--- src/rtl/axis_skid.sv ---
// axis_skid: AXI-Stream backward-path register slice (skid buffer).
// Upstream tready is always driven straight from a flop.
// Build option: define AXIS_SKID_FWD_REG_EN for full mode. That mode also
// registers tvalid/tdata, giving a two-entry slice with 1-cycle latency.
// Without the macro the slice is skid-only: a 1-entry skid with a
// combinational forward path and 0-cycle latency.
module axis_skid #(
  parameter int TDATA_WIDTH = 8
) (
  input  logic                   clk,
  input  logic                   rst_n,
  input  logic                   i_sif_tvalid,
  input  logic [TDATA_WIDTH-1:0] i_sif_tdata,
  output logic                   o_sif_tready,
  output logic                   o_mif_tvalid,
  output logic [TDATA_WIDTH-1:0] o_mif_tdata,
  input  logic                   i_mif_tready,
  input  logic                   i_invalidate
);

  if (TDATA_WIDTH <= 0) begin : g_width_check
    $fatal(1, "axis_skid: TDATA_WIDTH must be > 0");
  end

  logic w_accept;
  logic w_emit;

`ifdef AXIS_SKID_FWD_REG_EN

  typedef enum logic [1:0] {
    ST_EMPTY = 2'd0,
    ST_BUSY  = 2'd1,
    ST_FULL  = 2'd2
  } state_t;

  state_t                 r_state;
  state_t                 w_state_next;
  logic [TDATA_WIDTH-1:0] r_main;
  logic [TDATA_WIDTH-1:0] r_skid;
  logic [TDATA_WIDTH-1:0] w_main_next;
  logic [TDATA_WIDTH-1:0] w_skid_next;
  logic                   r_sif_tready;
  logic                   r_mif_tvalid;

  assign w_accept = i_sif_tvalid && r_sif_tready;
  assign w_emit   = r_mif_tvalid && i_mif_tready;

  // State register: FSM state, both data entries, and the pre-decoded handshake flops
  always_ff @(posedge clk) begin
    if (!rst_n) begin
      r_state      <= ST_EMPTY;
      r_main       <= '0;
      r_skid       <= '0;
      r_sif_tready <= 1'b1;
      r_mif_tvalid <= 1'b0;
    end else begin
      r_state      <= w_state_next;
      r_main       <= w_main_next;
      r_skid       <= w_skid_next;
      r_sif_tready <= (w_state_next != ST_FULL);
      r_mif_tvalid <= (w_state_next != ST_EMPTY);
    end
  end

  // Next-state logic: invalidate overrides every transition and leaves the data untouched
  always_comb begin
    w_state_next = r_state;
    w_main_next  = r_main;
    w_skid_next  = r_skid;
    if (i_invalidate) begin
      w_state_next = ST_EMPTY;
    end else begin
      case (r_state)
        ST_EMPTY: begin
          if (w_accept) begin
            w_state_next = ST_BUSY;
            w_main_next  = i_sif_tdata;
          end
        end
        ST_BUSY: begin
          if (w_accept && !w_emit) begin
            w_state_next = ST_FULL;
            w_skid_next  = i_sif_tdata;
          end else if (!w_accept && w_emit) begin
            w_state_next = ST_EMPTY;
          end else if (w_accept && w_emit) begin
            w_main_next  = i_sif_tdata;
          end
        end
        ST_FULL: begin
          if (w_emit) begin
            w_state_next = ST_BUSY;
            w_main_next  = r_skid;
          end
        end
        default: w_state_next = ST_EMPTY;
      endcase
    end
  end

  // Output logic: every output comes straight from a register
  always_comb begin
    o_sif_tready = r_sif_tready;
    o_mif_tvalid = r_mif_tvalid;
    o_mif_tdata  = r_main;
  end

`else

  logic                   r_skid_valid;
  logic [TDATA_WIDTH-1:0] r_skid_data;
  logic                   r_sif_tready;
  logic                   w_skid_valid_next;
  logic [TDATA_WIDTH-1:0] w_skid_data_next;
  logic                   w_mif_tvalid;

  assign w_mif_tvalid = r_skid_valid || i_sif_tvalid;
  assign w_accept     = i_sif_tvalid && r_sif_tready;
  assign w_emit       = w_mif_tvalid && i_mif_tready;

  // Skid next-state: catch a beat accepted while downstream stalls, release it on emit
  always_comb begin
    w_skid_valid_next = r_skid_valid;
    w_skid_data_next  = r_skid_data;
    if (i_invalidate) begin
      w_skid_valid_next = 1'b0;
    end else if (w_accept && !i_mif_tready) begin
      w_skid_valid_next = 1'b1;
      w_skid_data_next  = i_sif_tdata;
    end else if (w_emit && r_skid_valid) begin
      w_skid_valid_next = 1'b0;
    end
  end

  // Skid registers; tready is a separate flop mirroring !skid_valid so it has no logic after it
  always_ff @(posedge clk) begin
    if (!rst_n) begin
      r_skid_valid <= 1'b0;
      r_skid_data  <= '0;
      r_sif_tready <= 1'b1;
    end else begin
      r_skid_valid <= w_skid_valid_next;
      r_skid_data  <= w_skid_data_next;
      r_sif_tready <= !w_skid_valid_next;
    end
  end

  // Output logic: the skid beat has priority, otherwise the upstream beat passes through
  always_comb begin
    o_sif_tready = r_sif_tready;
    o_mif_tvalid = w_mif_tvalid;
    o_mif_tdata  = r_skid_valid ? r_skid_data : i_sif_tdata;
  end

`endif

endmodule

--- config.mk ---
export PLATFORM = ihp-sg13g2
export DESIGN_NAME = axis_skid
export DESIGN_NICKNAME = d
export VERILOG_FILES = /design/src/rtl/axis_skid.sv
export SDC_FILE = /design/constraint.sdc
export NUM_CORES = 1
export LEC_CHECK = 0
export ABC_CLOCK_PERIOD_IN_PS = 800
export BUFFER_PORTS_ARGS = -buffer_cell sg13g2_buf_2
export CAP_MARGIN = 5
export CORE_AREA = 18 18 81 84
export CTS_BUF_LIST = sg13g2_buf_4 sg13g2_buf_8 sg13g2_buf_16
export DETAILED_ROUTE_END_ITERATION = 10
export DIE_AREA = 0 0 99 102
export PLACE_DENSITY_LB_ADDON = 0.3
export SYNTH_ARGS = -nofsm -noshare
export SYNTH_HDL_FRONTEND = slang
export SYNTH_SLANG_ARGS = --single-unit
--- constraint.sdc ---
create_clock -name clk -period 0.8 [get_ports clk]
set_clock_uncertainty 0.1 [all_clocks]
set_input_delay 0.12 -clock clk [delete_from_list [all_inputs] [get_ports clk]]
set_output_delay 0.12 -clock clk [all_outputs]
set_load 0.02 [all_outputs]
---- After elaboration in Yosys (flattened, before gate mapping) ----
Index checks and enable logic that the tools add are counted.
cells by class
  $add $sub $neg .......................... 0
  multipliers ............................. 0
  divide/modulo/power cells ............... 0
  order comparisons ....................... 0
  equal/unequal tests ..................... 0
  shifts and indexed selects .............. 0
  multiplexer cells ....................... 4
  bitwise gates (word level) .............. 1
  reductions and logical operators ........ 8
operator list
  kind                 count
  2-to-1 mux 8 bit     1
  logical AND 1 bit    4
  2-to-1 mux 1 bit     3
  logical NOT 1 bit    2
  AND reduction 2 bit  1
  logical OR 1 bit     1
  inverter 1 bit       1
storage, ports and cells
  register bits after elaboration ......... 10
  bits in latches ......................... 0
  RAM bits ................................ 0
  bits in read-only memories .............. 0
  bits of input ports ..................... 13
  output and inout port bits .............. 10
  logic and storage cells ................. 16
  memories kept ........................... 0

---- Longest topological paths before layout ----
  depth after elaboration ................. 7
  gate-level depth with buffers ........... 4
  depth with buffers taken out ............ 3

---- Worst setup path after synthesis ----
Ideal clock, no wire load.
  path kind ............................... register -> register
  from .................................... reg r_sif_tready (netlist: o_sif_tready)
  to ...................................... reg r_skid_data[0]
  library setup time ...................... 0.122 ns
  arrival ................................. 0.599 ns
  required time ........................... 0.578 ns
  setup slack ............................. -0.020 ns
  cell stages (with the launch flop) ...... 5
  path buffers ............................ 1
  period minus slack after synthesis ...... 0.820 ns
  path through ............................ dfrbpq_1 > nand2_2 > nor2b_2 > buf_8 > mux2_1
between the ends
  word-level cells in the longest chain between the ends .. 3
ends and longest elaborated chain
  element                               line  RTL
  start: declaration                    112   logic r_sif_tready;
  start signal: assignment              144   r_sif_tready <= !w_skid_valid_next;
  logical AND 1 bit                     118   assign w_accept = i_sif_tvalid && r_sif_tready;
  logical AND 1 bit                     127   end else if (w_accept && !i_mif_tready) begin
  AND reduction 2 bit (no source line)  --
  end signal: assignment                143   r_skid_data <= w_skid_data_next;
  end: declaration                      111   logic [TDATA_WIDTH-1:0] r_skid_data;
No other way between the ends.
A chain may end at the register's enable or synchronous reset.

---- Final worst setup path ----
  from .................................... reg r_skid_valid
  to ...................................... out o_mif_tdata[5]
between the ends
  word-level cells in the longest chain between the ends .. 1
ends and longest elaborated chain
  element                   line  RTL
  start: declaration        110   logic r_skid_valid;
  start signal: assignment  142   r_skid_valid <= w_skid_valid_next;
  2-to-1 mux 8 bit          152   o_mif_tdata = r_skid_valid ? r_skid_data : i_sif_tdata;
  end: declaration          16    output logic [TDATA_WIDTH-1:0] o_mif_tdata,
No other way between the ends.

==> metrics <==
final worst setup slack -0.1353 ns; area delta synth->final 40.66%; Detail Placement HPWL between 1500 and 2000 um; Final setup viols 17; first-pass GRT wire length roughly 3200 um; endpoints failing hold 0; most used cell, CP buf_2; CTS tree built; max frequency around 1.1 GHz; antenna cells 0; crit path DAT roughly 0.72 ns; top cells by area, synth dfrbpq_1 47%, mux2_1 28%, and2_1 14%, buf_8 2.2%, buf_2 1.7%; share of cells above drive strength 1 0.3936; combinational share of power 0.144; Final #Nets between 100 and 150; htree depth 1; Slew HR 0.9597; Tightest Pin Transition slightly above 0.1 ns; startpoint types flip-flop; DRC marker count from the first detailed-route iteration 17; Die Span Y 102 um; Top-Level Pins 23; Yosys reg bits 10; CP Max Fanout 3; Hold WS between 0.1 and 0.15 ns; WP data required around 0.58 ns; Buffers on Ports 22; Slew Viols, Final 0; Syn Std Cell Area 0.001049 mm2; via count approximately 400; Max-cap violations 0; grt peak-use layer Metal2; Metal4 GRT Util 0; unrepaired setup endpoints after global routing true; area leader, netlist dfrbpq_1; max-fanout violation count 0; Hold Path Class in -> reg; setup slack, reg-to-reg -0.02 ns; Seq/Total Area, Yosys 0.4671; routed len/inst roughly 21 um; Fill cells between 200 and 300; Avg Cell Area, Syn about 20 um2; Final TNS setup -1.183 ns; clock network power share 0.226; CTS Hold Bufs 0; die footprint between 0.01 and 0.015 mm2; Initial Util 0.2615; fin util 0.3679; core area around 0.004 mm2; flip-flop and latch area between 400 and 500 um2; commonest non-fill, non-tap cell in the layout buf_2; area taken by multi-input logic gates approximately 510 um2; P per Cell Area about 750 mW/mm2; GRT overflow 0; Critical Path, Cell by Cell buf_2, mux2_1, buf_2; vias in the first global route 490; ANT nets after route 0; largest net degree at the start of global routing 9; post-route minimum period 0.9353 ns; Syn. warnings 1; clock buffer depth 2; WL final approximately 2000 um; Tcrit/Tclk final 1.169; gpl congestion approximately 0.52; Clk Latency, worst-skew pair 0.16 ns; Clk pin slew, worst setup/hold paths approximately 0.040 ns; failing checks setup timing; root buffer cell buf_4; Post-DP Area ~0.0014 mm2; CP max stage delay between 0.2 and 0.25 ns; # DRC 0; top cell type's share of synthesized area 0.4671; Sw Share 0.1638; Metal2 GRT Util 0.07616; internal power about 0.9 mW; sequential share of power 0.630; Setup CP Type reg -> out; Final Cell Area ~0.0015 mm2; Netlist cell types 13; vias per inst approximately 4.3; NetSw about 0.18 mW; initial antenna violation count 0; Num CTS Buffers 3; Metal3 usage 0.04794; Overall Global Routing Usage 0.03035; std cell rows 17; Leakage Power 166.5 nW; well tap count 0; CP endpoint kind primary output; status finished with violations; cell count after synthesis 53; commonest non-fill, non-tap cells in the layout 24 x buf_2, 16 x mux2_1, 16 x and2_1; Detailed Routing Iterations Pass 1 2; Die W between 90 and 100 um; Worst path slowest cell dfrbpq_2; clk sinks 10; Peak supply drop 11890 uV
## flip-flops by register name, indices dropped and copies added, names as in the netlist
register      flops
r_skid_valid      1
r_skid_data       8
o_sif_tready      1
## worst max-delay path: cells and delay by family (launching register included)
family   cells  cell delay, ns
buf+inv      2            0.19
mux          1            0.15
flops        1            0.21
## routing by layer
metal   wire (um)  part of all wire
Metal4         11            0.0056
Metal3        738              0.38
Metal2       1219              0.62
Metal5          0                 0
## what timing repair did
| action | 4_1_cts | 5_1_grt |
|---|---|---|
| setup endpoints to repair | 15 | 17 |
| pin swaps | 2 | 0 |
| setup buffers | 1 | 0 |
| resized for setup | 5 | 0 |
## logic make-up (layout without fill, tap and decap cells)
| group | after synthesis | in the layout | share of synthesized area |
|---|---|---|---|
| flip-flops | 10 | 10 | 0.4671 |
| other | 1 | 10 | 0.006920 |
| AND/OR/NAND/NOR | 23 | 23 | 0.2093 |
| buffers and inverters | 3 | 35 | 0.03979 |
| multiplexers | 16 | 16 | 0.2768 |
## worst paths after layout
kind	start	to	cells after the start
worst max-delay path	r_skid_valid$_SDFF_PN0_	o_mif_tdata[5]	3
worst min-delay path	i_invalidate	o_sif_tready$_SDFF_PN1_	4
worst max register to register	o_sif_tready$_SDFF_PN1_	r_skid_data[1]$_SDFFE_PN0P_	4
worst min register to register	r_skid_data[5]$_SDFFE_PN0P_	r_skid_data[5]$_SDFFE_PN0P_	2
## layout make-up
type,count,area share
Multi-Input combinational cell,39,0.3456
Sequential cell,10,0.3346
Timing Repair Buffer,31,0.2374
Tie cell,10,0.04920
Clock buffer,3,0.02952
Clock inverter,1,0.003690
## cell usage after synthesis
cell type	count
or2_1	1
mux2_1	16
dfrbpq_1	10
nand2b_1	1
and3_1	1
nor2b_2	1
buf_2	2
tiehi	1
nand3_1	1
buf_8	1
nand2_2	1
nor2_2	1
and2_1	16
## stage by stage
| step | total power, mW | instances | setup WS, ns |
|---|---|---|---|
| 2_1_floorplan | 0.7866 | 62 | 0.01756 |
| 3_3_place_gp | 0.8496 | 89 | -0.06079 |
| 3_5_place_dp | 0.8518 | 89 | -0.06806 |
| 4_1_cts | 1.116 | 94 | -0.1466 |
| 5_1_grt | 1.152 | 94 | -0.1814 |
| 6_report | 1.105 | 94 | -0.1353 |
## power groups by stage
stage / registers [mW] / logic [mW] / clock network, mW
floorplan: 0.702 / 0.0850 / 0
global route: 0.697 / 0.174 / 0.282
CTS: 0.696 / 0.160 / 0.259
global placement: 0.703 / 0.146 / 0
finish: 0.696 / 0.159 / 0.250
detailed placement: 0.704 / 0.148 / 0
Power figures use the tool's default switching activity.
